### config.mk
export PLATFORM = asap7
export DESIGN_NAME = seq_detector_param
export DESIGN_NICKNAME = d
export VERILOG_FILES = /design/src/rtl/seq_detector_param.sv
export SDC_FILE = /design/constraint.sdc
export NUM_CORES = 1
export LEC_CHECK = 0
export ABC_CLOCK_PERIOD_IN_PS = 270
export BUFFER_PORTS_ARGS = -buffer_cell BUFx2_ASAP7_75t_R
export CAP_MARGIN = 20
export CELL_PAD_IN_SITES_DETAIL_PLACEMENT = 1
export CELL_PAD_IN_SITES_GLOBAL_PLACEMENT = 1
export CORE_ASPECT_RATIO = 0.75
export CORE_UTILIZATION = 45
export CORNER = BC
export DETAILED_ROUTE_END_ITERATION = 12
export PLACE_DENSITY_LB_ADDON = 0.1
export REMOVE_ABC_BUFFERS = 1
export SYNTH_ARGS = -nofsm -noshare
export SYNTH_HDL_FRONTEND = slang
export SYNTH_SLANG_ARGS = --single-unit
### constraint.sdc
# times in ps, capacitances in fF
create_clock -name clock -period 270 [get_ports clock]
set_clock_uncertainty 15 [all_clocks]
set_input_delay 40.5 -clock clock [delete_from_list [all_inputs] [get_ports clock]]
set_output_delay 40.5 -clock clock [all_outputs]
set_load 2 [all_outputs]
### src/rtl/seq_detector_param.sv
// -----------------------------------------------------------------------------
// seq_detector_param
//   Serial bit-pattern detector with a runtime-loadable pattern, selectable
//   overlapping / non-overlapping matching, an input-valid qualifier and a
//   saturating match counter. The match pulse is registered: it appears the
//   cycle after the bit that completes the pattern.
//
// Optional build macro:
//   SEQ_DET_MASK_EN  adds a per-bit compare mask (0 = don't care) that is
//                    latched together with the pattern.
//
// Ports:
//   clock         rising-edge clock
//   reset         asynchronous, active-high reset
//   in            serial data bit
//   in_valid      in is sampled only when 1
//   pattern       pattern to load; bit LEN-1 is compared with the oldest bit
//   mask          (SEQ_DET_MASK_EN only) compare mask, loaded with pattern
//   pattern_load  latch pattern (and mask); clears history and count
//   overlap       1 = overlapping matches, 0 = history cleared after a match
//   out           one-cycle match pulse
//   match_count   saturating number of matches since reset or load
// -----------------------------------------------------------------------------
module seq_detector_param #(
  parameter int                LEN         = 5,
  parameter logic [LEN-1:0]    RST_PATTERN = LEN'(5'b10001),
  parameter int                COUNT_W     = 8
) (
  input  logic               clock,
  input  logic               reset,
  input  logic               in,
  input  logic               in_valid,
  input  logic [LEN-1:0]     pattern,
`ifdef SEQ_DET_MASK_EN
  input  logic [LEN-1:0]     mask,
`endif
  input  logic               pattern_load,
  input  logic               overlap,
  output logic               out,
  output logic [COUNT_W-1:0] match_count
);

  localparam int                 FILL_W    = $clog2(LEN + 1);
  localparam logic [FILL_W-1:0]  FILL_MAX  = FILL_W'(LEN);
  localparam logic [COUNT_W-1:0] COUNT_MAX = '1;

  // Registered state and its next-state values.
  logic [LEN-1:0]     hist_q,  hist_d;
  logic [FILL_W-1:0]  fill_q,  fill_d;
  logic [LEN-1:0]     pat_q,   pat_d;
  logic [COUNT_W-1:0] count_q, count_d;
  logic               out_q,   out_d;
`ifdef SEQ_DET_MASK_EN
  logic [LEN-1:0]     mask_q,  mask_d;
`endif

  // Candidate values for the sample currently presented.
  logic [LEN-1:0]     next_hist;
  logic [FILL_W-1:0]  next_fill;
  logic [LEN-1:0]     diff;
  logic               hit;

  always_comb begin
    // NOTE: every signal written here gets a default first, so no path
    // leaves it unassigned and no latch is inferred.
    next_hist = {hist_q[LEN-2:0], in};
    next_fill = (fill_q == FILL_MAX) ? FILL_MAX : fill_q + 1'b1;
`ifdef SEQ_DET_MASK_EN
    diff      = (next_hist ^ pat_q) & mask_q;
`else
    diff      = next_hist ^ pat_q;
`endif
    // The fill gate keeps reset/cleared zeros from matching a pattern
    // that has leading zeros.
    hit       = (next_fill == FILL_MAX) && (diff == '0);

    hist_d    = hist_q;
    fill_d    = fill_q;
    pat_d     = pat_q;
    count_d   = count_q;
    out_d     = 1'b0;
`ifdef SEQ_DET_MASK_EN
    mask_d    = mask_q;
`endif

    if (pattern_load) begin
      // Load wins over a simultaneous sample; that sample is dropped.
      pat_d   = pattern;
`ifdef SEQ_DET_MASK_EN
      mask_d  = mask;
`endif
      hist_d  = '0;
      fill_d  = '0;
      count_d = '0;
    end else if (in_valid) begin
      if (hit) begin
        out_d = 1'b1;
        if (count_q != COUNT_MAX) count_d = count_q + 1'b1;
        // overlap is only consulted here, so changing it never disturbs
        // history that is already collected.
        if (overlap) begin
          hist_d = next_hist;
          fill_d = FILL_MAX;
        end else begin
          hist_d = '0;
          fill_d = '0;
        end
      end else begin
        hist_d = next_hist;
        fill_d = next_fill;
      end
    end
  end

  always_ff @(posedge clock or posedge reset) begin
    // NOTE: state is updated with non-blocking assignments so every
    // register samples the pre-edge values regardless of statement order.
    if (reset) begin
      hist_q  <= '0;
      fill_q  <= '0;
      pat_q   <= RST_PATTERN;
      count_q <= '0;
      out_q   <= 1'b0;
`ifdef SEQ_DET_MASK_EN
      mask_q  <= '1;
`endif
    end else begin
      hist_q  <= hist_d;
      fill_q  <= fill_d;
      pat_q   <= pat_d;
      count_q <= count_d;
      out_q   <= out_d;
`ifdef SEQ_DET_MASK_EN
      mask_q  <= mask_d;
`endif
    end
  end

  assign out         = out_q;
  assign match_count = count_q;

endmodule

### asap7_excerpts/config.mk
# Some lines of asap7/config.mk
# A value set with ?= is a default, which the design's own settings replace.
export DONT_USE_CELLS          = *x1p*_ASAP7* *xp*_ASAP7*
export DONT_USE_CELLS          += SDF* ICG*
export PLACE_DENSITY ?= 0.60
export MIN_ROUTING_LAYER       ?= M2
export MIN_CLK_ROUTING_LAYER   ?= M4
export MAX_ROUTING_LAYER       ?= M7
### asap7_excerpts/tech.lef
# Some lines of asap7/lef/asap7_tech_1x_201209.lef
LAYER M1
  TYPE ROUTING ;
  DIRECTION VERTICAL ;
  PITCH 0.036 ;
  WIDTH 0.018 ;
END M1
LAYER M2
  TYPE ROUTING ;
  DIRECTION HORIZONTAL ;
  WIDTH 0.018 ;
  PITCH 0.045 0.036 ;
END M2
LAYER M3
  TYPE ROUTING ;
  DIRECTION VERTICAL ;
  PITCH 0.036 ;
  WIDTH 0.018 ;
END M3
LAYER M4
  TYPE ROUTING ;
  DIRECTION HORIZONTAL ;
  PITCH 0.048 ;
  WIDTH 0.024 ;
END M4
LAYER M5
  TYPE ROUTING ;
  DIRECTION VERTICAL ;
  PITCH 0.048 ;
  WIDTH 0.024 ;
END M5
LAYER M6
  TYPE ROUTING ;
  DIRECTION HORIZONTAL ;
  PITCH 0.064 ;
  WIDTH 0.032 ;
END M6
LAYER M7
  TYPE ROUTING ;
  DIRECTION VERTICAL ;
  PITCH 0.064 ;
  WIDTH 0.032 ;
  TYPE ROUTING ;
  DIRECTION VERTICAL ;
END M7
# Some lines of asap7/lef/asap7sc7p5t_28_R_1x_220121a.lef
SITE asap7sc7p5t
  CLASS CORE ;
  SIZE 0.054 BY 0.270 ;
END asap7sc7p5t
### asap7_excerpts/setRC.tcl
# Some lines of asap7/setRC.tcl
# kohm/um and fF/um, for estimates until the routed wires are extracted.
set_layer_rc -layer M2 -resistance 4.62311E-02 -capacitance 1.84542E-01
set_layer_rc -layer M3 -resistance 3.63251E-02 -capacitance 1.53955E-01
set_layer_rc -layer M4 -resistance 2.03083E-02 -capacitance 1.89434E-01
set_layer_rc -layer M5 -resistance 1.93005E-02 -capacitance 1.71593E-01
set_layer_rc -layer M6 -resistance 1.18619E-02 -capacitance 1.76146E-01
set_layer_rc -layer M7 -resistance 1.25311E-02 -capacitance 1.47030E-01
set_wire_rc -signal -resistance 3.23151E-02 -capacitance 1.73323E-01
set_wire_rc -clock -resistance 5.13971E-02 -capacitance 1.44549E-01
### asap7_excerpts/cells.lib
/* Parts of the Liberty data used for synthesis and timing (excerpt, values as in the source).
   Cells: for some kinds of gate, the type with the most instances after synthesis (run 1). It also
   covers part of the worst setup path after layout (run 1). Some of that path's arcs have their
   delay table, in full. Of an arc's conditions, only those that set its delay on the path are kept.
   Units and nominal conditions, the same in each file, are given once. Everything else is left out.
   */
/* asap7/lib/NLDM/asap7sc7p5t_AO_RVT_FF_nldm_211120.lib.gz */
library (asap7sc7p5t_AO_RVT_FF_nldm_211120) {
  delay_model : table_lookup;
  capacitive_load_unit (1,ff);
  leakage_power_unit : "1pW";
  time_unit : "1ps";
  voltage_unit : "1V";
  nom_temperature : 0;
  nom_voltage : 0.77;
  operating_conditions (PVT_0P77V_0C) {
    process : 1;
    temperature : 0;
    voltage : 0.77;
  }
  lu_table_template (delay_template_7x7_x1) {
    variable_1 : input_net_transition;
    variable_2 : total_output_net_capacitance;
  }
  cell (AO221x1_ASAP7_75t_R) {
    area : 0.1458;
    pin (Y) {
      direction : output;
      function : "(A1 * A2) + (B1 * B2) + (C)";
      timing () {
        related_pin : "C";
        timing_sense : positive_unate;
        timing_type : combinational;
        when : "(A1 * !A2 * B1 * !B2)";
        cell_fall (delay_template_7x7_x1) {
          index_1 ("5, 10, 20, 40, 80, 160, 320");
          index_2 ("0.72, 1.44, 2.88, 5.76, 11.52, 23.04, 46.08");
          values ( \
            "20.9785, 23.5442, 27.8095, 35.2134, 48.896, 75.6456, 128.899", \
            "22.1031, 24.6781, 28.9409, 36.3468, 50.0355, 76.7738, 130.036", \
            "24.3661, 26.9338, 31.2034, 38.6154, 52.3054, 79.046, 132.306", \
            "28.2095, 30.8302, 35.1951, 42.6487, 56.3436, 83.0767, 136.345", \
            "34.0068, 36.7538, 41.2167, 48.8218, 62.7163, 89.6263, 142.861", \
            "42.6049, 45.5528, 50.1804, 57.9306, 71.8951, 98.8605, 152.445", \
            "55.3827, 58.6774, 63.7571, 71.9128, 86.1203, 113.055, 166.373" \
          );
        }
      }
    }
    pin (A1) {
      direction : input;
      capacitance : 0.524398;
    }
    pin (A2) {
      direction : input;
      capacitance : 0.490212;
    }
    pin (B1) {
      direction : input;
      capacitance : 0.570435;
    }
    pin (B2) {
      direction : input;
      capacitance : 0.537586;
    }
    pin (C) {
      direction : input;
      capacitance : 0.534412;
    }
  }
}
/* asap7/lib/NLDM/asap7sc7p5t_INVBUF_RVT_FF_nldm_220122.lib.gz */
library (asap7sc7p5t_INVBUF_RVT_FF_nldm_211120) {
  cell (INVx1_ASAP7_75t_R) {
    area : 0.04374;
    leakage_power () {
      value : 32.6162;
    }
    pin (Y) {
      direction : output;
      function : "!A";
    }
    pin (A) {
      direction : input;
      capacitance : 0.683716;
    }
  }
}
/* asap7/lib/NLDM/asap7sc7p5t_OA_RVT_FF_nldm_211120.lib.gz */
library (asap7sc7p5t_OA_RVT_FF_nldm_211120) {
  cell (OA21x2_ASAP7_75t_R) {
    area : 0.10206;
    leakage_power () {
      value : 118.393;
    }
    pin (Y) {
      direction : output;
      function : "(A1 * B) + (A2 * B)";
    }
    pin (A1) {
      direction : input;
      capacitance : 0.618357;
    }
    pin (A2) {
      direction : input;
      capacitance : 0.64849;
    }
    pin (B) {
      direction : input;
      capacitance : 0.636321;
    }
  }
}
/* asap7/lib/NLDM/asap7sc7p5t_SIMPLE_RVT_FF_nldm_211120.lib.gz */
library (asap7sc7p5t_SIMPLE_RVT_FF_nldm_250407) {
  lu_table_template (delay_template_7x7) {
    variable_1 : input_net_transition;
    variable_2 : total_output_net_capacitance;
  }
  cell (OR5x1_ASAP7_75t_R) {
    area : 0.11664;
    pin (Y) {
      direction : output;
      function : "(A) + (B) + (C) + (D) + (E)";
      timing () {
        related_pin : "D";
        timing_sense : positive_unate;
        timing_type : combinational;
        cell_fall (delay_template_7x7) {
          index_1 ("5, 10, 20, 40, 80, 160, 320");
          index_2 ("0.72, 1.44, 2.88, 5.76, 11.52, 23.04, 46.08");
          values ( \
            "31.0154, 34.1902, 39.3472, 47.8413, 62.5728, 89.858, 143.277", \
            "31.9488, 35.1254, 40.2692, 48.7728, 63.4906, 90.7866, 144.206", \
            "33.6021, 36.7786, 41.9195, 50.4247, 65.15, 92.4509, 145.871", \
            "36.3921, 39.5975, 44.7668, 53.2798, 68.0244, 95.3381, 148.739", \
            "40.2084, 43.5131, 48.8743, 57.6098, 72.5667, 99.9795, 153.383", \
            "46.3699, 49.8347, 55.3851, 64.3203, 79.5006, 107.21, 160.851", \
            "57.3596, 61.1592, 67.1435, 76.5934, 92.1576, 120.086, 173.673" \
          );
        }
      }
    }
    pin (A) {
      direction : input;
      capacitance : 0.56734;
    }
    pin (B) {
      direction : input;
      capacitance : 0.522478;
    }
    pin (C) {
      direction : input;
      capacitance : 0.520474;
    }
    pin (D) {
      direction : input;
      capacitance : 0.52088;
    }
    pin (E) {
      direction : input;
      capacitance : 0.561649;
    }
  }
}
/* asap7/lib/NLDM/asap7sc7p5t_SEQ_RVT_FF_nldm_220123.lib */
library (asap7sc7p5t_SEQ_RVT_FF_nldm_220123) {
  cell (DFFASRHQNx1_ASAP7_75t_R) {
    area : 0.37908;
    leakage_power () {
      value : 190.671;
    }
    pin (QN) {
      direction : output;
      function : "IQN";
    }
    pin (CLK) {
      direction : input;
      capacitance : 0.503152;
    }
    pin (D) {
      direction : input;
      capacitance : 0.623429;
    }
    pin (RESETN) {
      direction : input;
      capacitance : 0.802909;
    }
    pin (SETN) {
      direction : input;
      capacitance : 1.16446;
    }
    ff (IQN,IQNN) {
      clear : "!SETN";
      clocked_on : "CLK";
      next_state : "!D";
      preset : "!RESETN";
    }
  }
}
# [Use of the excerpt's cells after synthesis (run 1)]
[synth_cells_by_type] cell_type="INVx1" n=26 total_area_um2=1.137
[synth_cells_by_type] cell_type="DFFASRHQNx1" n=21 total_area_um2=7.961
[synth_cells_by_type] cell_type="OA21x2" n=10 total_area_um2=1.021
[synth_cells_by_type] cell_type="OR5x1" n=3 total_area_um2=0.350
[synth_cells_by_type] cell_type="AO221x1" n=2 total_area_um2=0.292
[synth_cells_by_type] cell_type="other types (24)" n=60 total_area_um2=6.780
[synth_cells_by_type] cell_type="total" n=122 total_area_um2=17.540

# [Slew, load and delay along the final worst setup path (run 1)]
# Extracted parasitics: loads include the wires, and delays are computed at the effective capacitance, not at the whole load.
[layout_path_start] path_kind="register to register" launch_clock_arrival_ps=34.9
[layout_arcs] cell_type="DFFASRHQNx1" arc="CLK to QN" edges="rise to fall" wire_delay_in_ps=0.0 in_slew_ps=27.9 load_cap_fF=3.93 cell_delay_ps=56.1 out_arrival_ps=91.0
[layout_arcs] cell_type="XOR2x2" arc="B to Y" edges="fall to fall" wire_delay_in_ps=0.2 in_slew_ps=33.1 load_cap_fF=1.69 cell_delay_ps=25.3 out_arrival_ps=116.5
[layout_arcs] cell_type="AO221x1" arc="C to Y" edges="fall to fall" wire_delay_in_ps=0.1 in_slew_ps=9.6 load_cap_fF=0.66 cell_delay_ps=21.8 out_arrival_ps=138.4
[layout_arcs] cell_type="OR5x1" arc="D to Y" edges="fall to fall" wire_delay_in_ps=0.1 in_slew_ps=8.8 load_cap_fF=4.98 cell_delay_ps=45.9 out_arrival_ps=184.4
[layout_arcs] cell_type="OR5x1" arc="D to Y" edges="fall to fall" wire_delay_in_ps=0.3 in_slew_ps=34.6 load_cap_fF=1.54 cell_delay_ps=39.2 out_arrival_ps=223.8
[layout_arcs] cell_type="OAI21x1" arc="B to Y" edges="fall to rise" wire_delay_in_ps=0.1 in_slew_ps=16.2 load_cap_fF=0.85 cell_delay_ps=7.1 out_arrival_ps=231.1
[layout_path_end] arrival_time_ps=231.1 required_ps=277.1 slack_ps=46.0

==> flow_metrics.py, run 1 <==
metrics = {
    "final_layout": {
        "synthToLayoutAreaGrowth_pct": 21.9,
        "fillers": 269,
        "multiInputGateArea_um2": 8.03,
        "antenna_cells": 0,
        "regArea_um2": 7.96,
        "drive_gt1_frac": 0.307,
        "layout_common_cells": "INVx1 (26), BUFx2 (26), DFFASRHQNx1 (21), TIEHIx1 (21), OA21x2 (10)",
        "nets": 178,
    },
    "job": {
        "drv_cap": 0,
    },
    "timing": {
        "worst_pin_slew_ps": 104,
        "hold_violations": 0,
        "fin_crit_ps": 224,
        "fmax_mhz": 4460,
        "layout_setup_ws_ps": 46.0,
        "rsz0062_at_grt": "false",
        "whs_ps": 0.968,
        "tns_ps": 0,
        "post-route-period-util": 0.830,
        "slew_headroom": 0.676,
        "drv_slew": 0,
        "setup_viol": 0,
    },
    "routing": {
        "wl_m4_um": 29,
        "m2_length_um": 143,
        "ant_nets": 0,
        "drt_first_pass_iters": 3,
        "dr_wl_m3_um": 152,
        "drtIter0Drc": 21,
        "wl_per_cell_um": 1.62,
        "totalWireLength_um": 331,
        "vias": 1237,
        "viasPerCell": 6.06,
        "drcViolationCount": 0,
    },
    "pwr": {
        "leakagePower_nw": 9.31,
        "max-vdd-ir-drop_uv": 2350,
        "power_density_nw_per_um2": 9090,
        "finalPower_mw": 0.194,
    },
    "cts": {
        "cts_buffers": 3,
        "root_buffer": "BUFx2",
        "clock_path_buffers": 2,
        "tritoncts": "done",
        "cts-htree-levels": 1,
        "path_clk_slew_ps": 28,
        "clock_sinks": 21,
        "clk_latency_ps": 36,
    },
    "grt": {
        "grt_pass1_wl_um": 561,
        "grt_pass1_vias": 1224,
        "grt_util_all_layers": 0.0654,
        "overflow": 0,
        "grt_max_degree": 19,
    },
    "die": {
        "die_area_um2": 68.2,
        "io_pins": 20,
        "core_area_um2": 36.8,
        "die_x_um": 9.21,
        "die_h_um": 7.41,
        "row_count": 19,
        "start_util": 0.476,
    },
    "placed_design": {
        "place_ws_ps": 50.3,
        "place.port_buffers": 19,
        "gp_congestion": 0.515,
        "place_hpwl_um": 259,
    },
    "worst_hold_path": {
        "hold_class": "in2reg",
        "holdPathStages": 2,
        "hold_end": "pat_q[4]$_DFFE_PP1P_",
        "min_from": "pattern[4]",
    },
    "outcome": {
        "status": "finished clean",
    },
    "yosys": {
        "syn_area_per_cell_um2": 0.144,
        "ys_ff_latch": 21,
        "synth.distinct_cells": 29,
        "synth.yosys.warnings": 1,
        "syn-cell-area_um2": 17.5,
        "yosysSeqAreaShare": 0.454,
        "syn_inst": 122,
    },
    "worst_setup_path": {
        "crit_family": "simple AND/OR/NAND/NOR gates",
        "worstPathArrival_ps": 231,
        "crit_required_ps": 277,
        "slowest_delay_ps": 56,
        "worstPathCellList": "XOR2x2, AO221x1, OR5x1, OR5x1, OAI21x1",
        "cpMostUsedCell": "OR5x1",
        "end_kind": "flop",
        "path_buf_inv": 0,
        "r2r.worst_path.cells": 5,
        "worst-setup-path-type": "reg2reg",
        "critPathSlowestCell": "DFFASRHQNx1",
        "r2r_slack_ps": 46,
        "start_kind": "flop",
        "r2r-start": "hist_q[2]$_DFFE_PP0P_",
        "worstReg2RegEnd": "match_count[5]$_DFFE_PP0P_",
        "cp_max_fo": 6,
    },
}
-- what timing repair did --
action | in CTS | in global routing
hold buffers | 1 | 3
endpoints found under the hold margin | 6 | 3
gates resized for setup | 0 | 0
setup buffers | 0 | 0
-- cell usage after synthesis --
master,number,area share
NAND2x1,6,0.030
OR5x1,3,0.020
NOR3x1,2,0.018
BUFx6f,1,0.0083
OR3x1,5,0.025
AND3x1,5,0.025
AO31x2,1,0.013
OAI21x1,2,0.013
OA21x2,10,0.058
AO21x2,2,0.012
NOR2x1,4,0.020
AO221x1,2,0.017
OR3x2,1,0.0058
INVx1,26,0.065
AND2x2,1,0.0050
XOR2x2,2,0.018
OA211x2,1,0.0067
DFFASRHQNx1,21,0.45
BUFx2,3,0.012
TIEHIx1,1,0.0025
OR2x2,3,0.015
AND4x1,1,0.0058
AND5x1,4,0.027
OA31x2,1,0.012
AO211x2,1,0.013
AOI221x1,2,0.023
OAI22x1,5,0.042
AO21x1,2,0.010
OR4x1,4,0.023
-- kinds of logic after synthesis --
group	Yosys count	share of synthesized area
simple gates	39	0.219
buf+inv	30	0.0856
compound gates	29	0.220
flops	21	0.454
xor+xnor	2	0.0183
other cells	1	0.00249
-- flip-flops by register name, summed over array words and instances (netlist names) --
| register | cells |
|---|---|
| match_count | 8 |
| pat_q | 5 |
| hist_q | 4 |
| out | 1 |
| fill_q | 3 |
-- layout make-up --
class	count	share of cell area
multi-input combinational	70	0.376
sequential	21	0.372
timing repair buffer	24	0.0825
inverter	26	0.0532
tap	38	0.0518
tie	21	0.0430
clock buffer	4	0.0211
-- layer usage --
layer	vias to the layer above	track usage	part of all wire
M6	0	0	0
M3	68	0.128	0.46
M7	-	0	0
M2	669	0.148	0.43
M5	0	0.0115	0.018
M4	9	0.0319	0.088
M1	491	-	-
-- worst max path at each step --
stage                                    start                          to  depth (start not counted)
floorplan                hist_q[2]$_DFFE_PP0P_  match_count[5]$_DFFE_PP0P_                          5
global placement    match_count[1]$_DFFE_PP0P_  match_count[4]$_DFFE_PP0P_                          5
detailed placement  match_count[1]$_DFFE_PP0P_  match_count[5]$_DFFE_PP0P_                          5
CTS                      hist_q[2]$_DFFE_PP0P_  match_count[5]$_DFFE_PP0P_                          5
global route        match_count[1]$_DFFE_PP0P_  match_count[5]$_DFFE_PP0P_                          5
finish                   hist_q[2]$_DFFE_PP0P_  match_count[5]$_DFFE_PP0P_                          5
-- report_power, final --
part           switching, mW  internal [mW]
Combinational         0.0184         0.0138
Clock                 0.0370         0.0402
Sequential           0.00604         0.0789
-- worst reg2reg max path, stage by stage, from the launching register on --
cell and delay (ps):
DFFASRHQNx1 56, XOR2x2 25, AO221x1 22, OR5x1 46, OR5x1 39, OAI21x1 7
-- per-stage QoR --
step / cells / util / instance area (um^2)
finish: 204 / 0.580 / 21.4
global route: 204 / 0.580 / 21.4
CTS: 201 / 0.574 / 21.2
detailed placement: 196 / 0.560 / 20.6
global placement: 196 / 0.560 / 20.6
floorplan: 138 / - / 18.1
Note: power is estimated with default switching activity, not from simulation.
==> run 2, diff against run 1 <==
ABC_CLOCK_PERIOD_IN_PS = 205   (was 270)
CORE_UTILIZATION = 41   (was 45)
clock period = 205 ps   (was 270 ps; I/O delays follow)
==> flow_metrics.py, run 2 (synthesis gave the netlist of run 1 again) <==
metrics = {
    "outcome": {
        "status": "complete, but fails checks",
        "failed_checks": "setup timing",
    },
    "final_layout": {
        "drive_gt1_frac": 0.414,
        "fillers": 311,
        "antenna_cells": 0,
        "fin_util": 0.591,
        "synthToLayoutAreaGrowth_pct": 36.5,
        "largest_reg_flops": 8,
        "layout_common_cells": "BUFx2 (30), INVx1 (26), DFFASRHQNx1 (21), TIEHIx1 (21), BUFx3 (19)",
        "nets": 203,
        "final_common_cell": "BUFx2",
    },
    "die": {
        "start_util": 0.433,
        "die_area_um2": 73.2,
        "io_pins": 20,
        "core_area_um2": 40.5,
        "die_h_um": 7.66,
        "row_count": 20,
        "die_x_um": 9.55,
    },
    "timing": {
        "hold_violations": 0,
        "slew_headroom": 0.733,
        "rsz0062_at_grt": "true",
        "layout_setup_ws_ps": -8.68,
        "fmax_mhz": 4680,
        "fin_crit_ps": 214,
        "post-route-period-util": 1.04,
        "worst_pin_slew_ps": 85.5,
        "drv_slew": 0,
        "setup_viol": 4,
        "whs_ps": 2.40,
    },
    "pwr": {
        "comb_power_share": 0.206,
        "switching_share": 0.317,
        "leakagePower_nw": 12.5,
        "p_clk_frac": 0.382,
        "max-vdd-ir-drop_uv": 4480,
        "p_int_mw": 0.184,
        "power_density_nw_per_um2": 11200,
        "p_seq_frac": 0.412,
        "switchingPower_mw": 0.0853,
    },
    "cts": {
        "clock_sinks": 21,
        "clk_latency_ps": 36,
        "cts-htree-levels": 1,
        "tritoncts": "done",
        "path_clk_slew_ps": 30,
        "cts_buffers": 3,
        "root_buffer": "BUFx2",
        "clock_path_buffers": 2,
    },
    "worst_setup_path": {
        "worst-setup-path-type": "reg2reg",
        "r2r.worst_path.cells": 5,
        "r2r_slack_ps": -9,
        "start_kind": "flop",
        "cp_max_fo": 5,
        "crit_required_ps": 211,
        "worstPathArrival_ps": 220,
        "end_kind": "flop",
        "r2r-start": "hist_q[2]$_DFFE_PP0P_",
        "worstReg2RegEnd": "match_count[5]$_DFFE_PP0P_",
    },
    "grt": {
        "grt_pass1_wl_um": 650,
        "grt_max_degree": 14,
        "grt_util_all_layers": 0.0702,
        "grt_pass1_vias": 1423,
        "overflow": 0,
    },
    "routing": {
        "drtIter0Drc": 8,
        "ant_nets": 0,
        "drt_first_pass_iters": 2,
        "wl_per_cell_um": 1.68,
        "viasPerCell": 6.07,
        "drcViolationCount": 0,
        "vias": 1402,
        "totalWireLength_um": 387,
    },
    "worst_hold_path": {
        "holdPathStages": 3,
        "hold_class": "in2reg",
        "min_from": "pattern[0]",
        "hold_end": "pat_q[0]$_DFFE_PP1P_",
    },
    "placed_design": {
        "gp_congestion": 0.509,
        "place.port_buffers": 19,
        "place_hpwl_um": 299,
        "place_ws_ps": -6.88,
    },
    "job": {
        "drv_cap": 0,
    },
}
[run 2: changes by cell type in the layout (fill, tap and decap cells not counted), sizes merged]
cell / change
BUF: +25
[run 2: final cells by class]
cell class | count | area, um^2 | share of cell area
multi-input combinational | 70 | 8.24 | 0.344
sequential | 21 | 7.96 | 0.333
timing repair buffer | 49 | 4.07 | 0.170
tap | 40 | 1.17 | 0.0487
inverter | 26 | 1.14 | 0.0475
tie | 21 | 0.919 | 0.0384
clock buffer | 4 | 0.452 | 0.0189
[run 2: worst max-delay path by stage]
stage,start,end,slack (ps)
CTS,hist_q[2]$_DFFE_PP0P_,match_count[4]$_DFFE_PP0P_,-8
finish,hist_q[2]$_DFFE_PP0P_,match_count[5]$_DFFE_PP0P_,-9
global placement,pat_q[4]$_DFFE_PP1P_,match_count[6]$_DFFE_PP0P_,-2
global route,hist_q[2]$_DFFE_PP0P_,match_count[5]$_DFFE_PP0P_,-13
floorplan,hist_q[2]$_DFFE_PP0P_,match_count[5]$_DFFE_PP0P_,-6
detailed placement,pat_q[4]$_DFFE_PP1P_,match_count[3]$_DFFE_PP0P_,-7
[run 2: timing repair]
item | 4_1_cts | 5_1_grt
hold buffers | 8 | 0
gates cloned | 0 | 0
hold endpoints to repair | 17 | 0
pin swaps | 5 | 1
setup buffers | 1 | 0
gates resized for setup | 1 | 2
setup endpoints to repair | 6 | 11
[run 2: layer usage]
metal | GRT usage | vias to the layer above | wire (um)
M6 | 0 | 0 | 0
M4 | 0.0285 | 9 | 29
M1 | - | 541 | -
M3 | 0.143 | 77 | 187
M7 | 0 | - | 0
M2 | 0.159 | 775 | 164
M5 | 0.0114 | 0 | 5
[run 2: power by group through the flow]
stage                     registers [mW]  logic [mW]  clock network, mW
after floorplan                    0.114      0.0310                  0
after global placement             0.114      0.0493                  0
after detailed placement           0.114      0.0501                  0
after CTS                          0.111      0.0551              0.103
after global routing               0.111      0.0584              0.107
final                              0.111      0.0555              0.103
[run 2: stage by stage]
step                      TNS (ps)  cells  instance area [um^2]  total power [mW]
final                        -23.8    231                  23.9             0.269
after detailed placement     -20.7    218                  22.6             0.164
after floorplan              -13.3    138                  18.1             0.145
after global placement       -3.45    218                  22.6             0.163
after CTS                    -21.2    231                  23.9             0.269
after global routing         -43.6    231                  23.9             0.277
[run 2: worst max-delay path: stages, from the launching register on]
cell and delay [ps]:
DFFASRHQNx1 48, XOR2x2 24, AO221x1 22, OR5x1 43
OR5x1 38, OAI21x1 7
==> run 3, diff against run 2 <==
ABC_AREA = 1   (was unset)
==> flow_metrics.py, run 3 <==
metrics = {
    "final_layout": {
        "largest_reg_flops": 8,
        "drive_gt1_frac": 0.373,
        "antenna_cells": 0,
        "synthToLayoutAreaGrowth_pct": 32.6,
        "nets": 221,
        "final_common_cell": "BUFx2",
        "layout_common_cells": "BUFx2 (37), NAND2x1 (25), DFFASRHQNx1 (21), TIEHIx1 (21), INVx1 (18)",
    },
    "yosys": {
        "synth.distinct_cells": 22,
        "async_reset_ff_frac": 1.00,
        "synth.yosys.warnings": 1,
        "syn_inst": 137,
        "synth.largest_area_cell": "DFFASRHQNx1",
        "yosysSeqAreaShare": 0.414,
        "yosysMostFrequentCell": "NAND2x1",
        "synth_top_area_frac": 0.414,
        "ys_top_cells_by_count": "NAND2x1 (25), DFFASRHQNx1 (21), INVx1 (19)",
        "ys_ff_latch": 21,
        "synthTopCellsByArea": "DFFASRHQNx1 (41%), NAND2x1 (11%), NOR2x1 (6.8%)",
        "synth_ff_type": "DFFASRHQNx1",
        "syn_area_per_cell_um2": 0.140,
        "syn-cell-area_um2": 19.2,
    },
    "worst_setup_path": {
        "end_kind": "flop",
        "cpMostUsedCell": "NOR2x2",
        "worstPathArrival_ps": 208,
        "crit_required_ps": 214,
        "path_buf_inv": 0,
        "critPathSlowestCell": "DFFASRHQNx1",
        "start_kind": "flop",
        "cp_max_fo": 6,
        "crit_family": "simple AND/OR/NAND/NOR gates",
        "slowest_delay_ps": 54,
        "worst-setup-path-type": "reg2reg",
        "worstPathCellList": "NOR2x2, NAND2x2, NOR2x2, NAND3x2, NOR2x2, OAI21x1, NAND2x1, NAND2x1",
    },
    "cts": {
        "root_buffer": "BUFx2",
        "tritoncts": "done",
        "clk_latency_ps": 38,
        "cts-htree-levels": 1,
        "clock_sinks": 21,
        "clock_path_buffers": 2,
        "cts_buffers": 3,
        "path_clk_slew_ps": 31,
    },
    "routing": {
        "vias": 1323,
        "totalWireLength_um": 372,
        "drt_first_pass_iters": 3,
        "drcViolationCount": 0,
        "drtIter0Drc": 16,
        "ant_nets": 0,
        "wl_per_cell_um": 1.48,
        "viasPerCell": 5.27,
    },
    "pwr": {
        "leakagePower_nw": 13.0,
        "max-vdd-ir-drop_uv": 2730,
        "switchingPower_mw": 0.102,
        "comb_power_share": 0.287,
        "p_int_mw": 0.164,
        "p_seq_frac": 0.421,
        "p_clk_frac": 0.291,
        "finalPower_mw": 0.267,
        "power_density_nw_per_um2": 10500,
        "switching_share": 0.383,
    },
    "grt": {
        "grt_util_all_layers": 0.0609,
        "overflow": 0,
        "grt_pass1_vias": 1302,
        "grt_max_degree": 20,
        "grt_pass1_wl_um": 595,
    },
    "worst_hold_path": {
        "hold_class": "in2reg",
    },
    "timing": {
        "post-route-period-util": 0.971,
        "rsz0062_at_grt": "true",
        "fmax_mhz": 5020,
        "fin_crit_ps": 199,
        "hold_violations": 0,
        "slew_headroom": 0.767,
        "tns_ps": 0,
        "worst_pin_slew_ps": 74.5,
        "setup_viol": 0,
        "drv_slew": 0,
        "whs_ps": 4.95,
    },
    "job": {
        "drv_cap": 0,
    },
    "die": {
        "start_util": 0.433,
        "io_pins": 20,
        "die_area_um2": 78.6,
        "core_area_um2": 44.4,
        "die_x_um": 9.91,
        "die_h_um": 7.93,
        "row_count": 21,
    },
    "placed_design": {
        "gp_congestion": 0.527,
        "place.port_buffers": 19,
        "place_hpwl_um": 276,
    },
    "outcome": {
        "status": "finished clean",
    },
}
-- run 3: changes by cell type in the layout (fill, tap and decap cells not counted), moves of 6 or more --
cell | before | now
NAND2x1 | 6 | 25
NOR2x1 | 4 | 15
INVx1 | 26 | 18
OA21x2 | 10 | 2
BUFx2 | 30 | 37
OAI21x1 | 2 | 8
-- run 3: kinds of logic after synthesis --
kind of cell	share of synthesized area
AND/OR/NAND/NOR	0.325
buffers and inverters	0.0599
AO/OA/AOI/OAI	0.132
flip-flops	0.414
XOR/XNOR	0.0667
other	0.00227
-- run 3: worst paths after layout --
| kind | start | endpoint | slack [ps] | cells past startpoint |
|---|---|---|---|---|
| max in group asynchronous | reset | out$_DFF_PP0_ | 107 | 5 |
| worst max-delay path | match_count[0]$_DFFE_PP0P_ | match_count[5]$_DFFE_PP0P_ | 6 | 8 |
| worst max register to register | match_count[0]$_DFFE_PP0P_ | match_count[5]$_DFFE_PP0P_ | 6 | 8 |
| worst min register to register | hist_q[2]$_DFFE_PP0P_ | hist_q[3]$_DFFE_PP0P_ | 28 | 1 |
| worst min-delay path | pattern_load | fill_q[0]$_DFFE_PP0P_ | 5 | 4 |
| min in group asynchronous | reset | pat_q[1]$_DFFE_PP0P_ | 12 | 4 |
-- run 3: layout make-up --
class	instances	area, um^2
fill	336	18.9
multi-input combinational	91	10.1
sequential	21	7.96
timing repair buffer	50	3.99
tap	42	1.22
inverter	22	1.02
tie	21	0.919
clock buffer	3	0.219
clock inverter	1	0.0875
-- run 3: worst min-delay path, stage by stage --
cell,delay (ps)
BUFx2,13
NOR2x1,12
NAND2x1,9
OAI21x1,6
-- run 3: repair_timing --
action                                  in CTS  in global routing
cloned                                       0                  0
gates resized for setup                      0                  1
endpoints found under the setup margin       6                  7
hold buffers                                12                  3
hold endpoints to repair                    16                  6
setup buffers                                5                  2
pin swaps                                    4                  4
-- run 3: routing by layer --
metal	up-vias	wire length (um)	global-route usage
M6	0	0	0
M1	543	-	-
M5	0	9	0.0138
M7	-	0	0
M4	11	24	0.0279
M3	40	182	0.127
M2	729	154	0.129
-- run 3: power groups by stage --
| stage | registers [mW] | clock network [mW] | logic (mW) |
|---|---|---|---|
| 2_1_floorplan | 0.115 | 0 | 0.0488 |
| 3_3_place_gp | 0.115 | 0 | 0.0666 |
| 3_5_place_dp | 0.116 | 0 | 0.0675 |
| 4_1_cts | 0.112 | 0.0788 | 0.0740 |
| 5_1_grt | 0.113 | 0.0826 | 0.0802 |
| 6_report | 0.112 | 0.0777 | 0.0767 |
-- run 3: metrics by stage --
step            util  cell area (um^2)  setup slack [ps]  cells
3_5_place_dp   0.527              23.4             0.531    225
6_report       0.574              25.5              5.88    251
4_1_cts        0.564              25.0              1.73    246
5_1_grt        0.574              25.5             -1.28    251
2_1_floorplan      -              20.0              3.99    155
3_3_place_gp   0.527              23.4              6.66    225
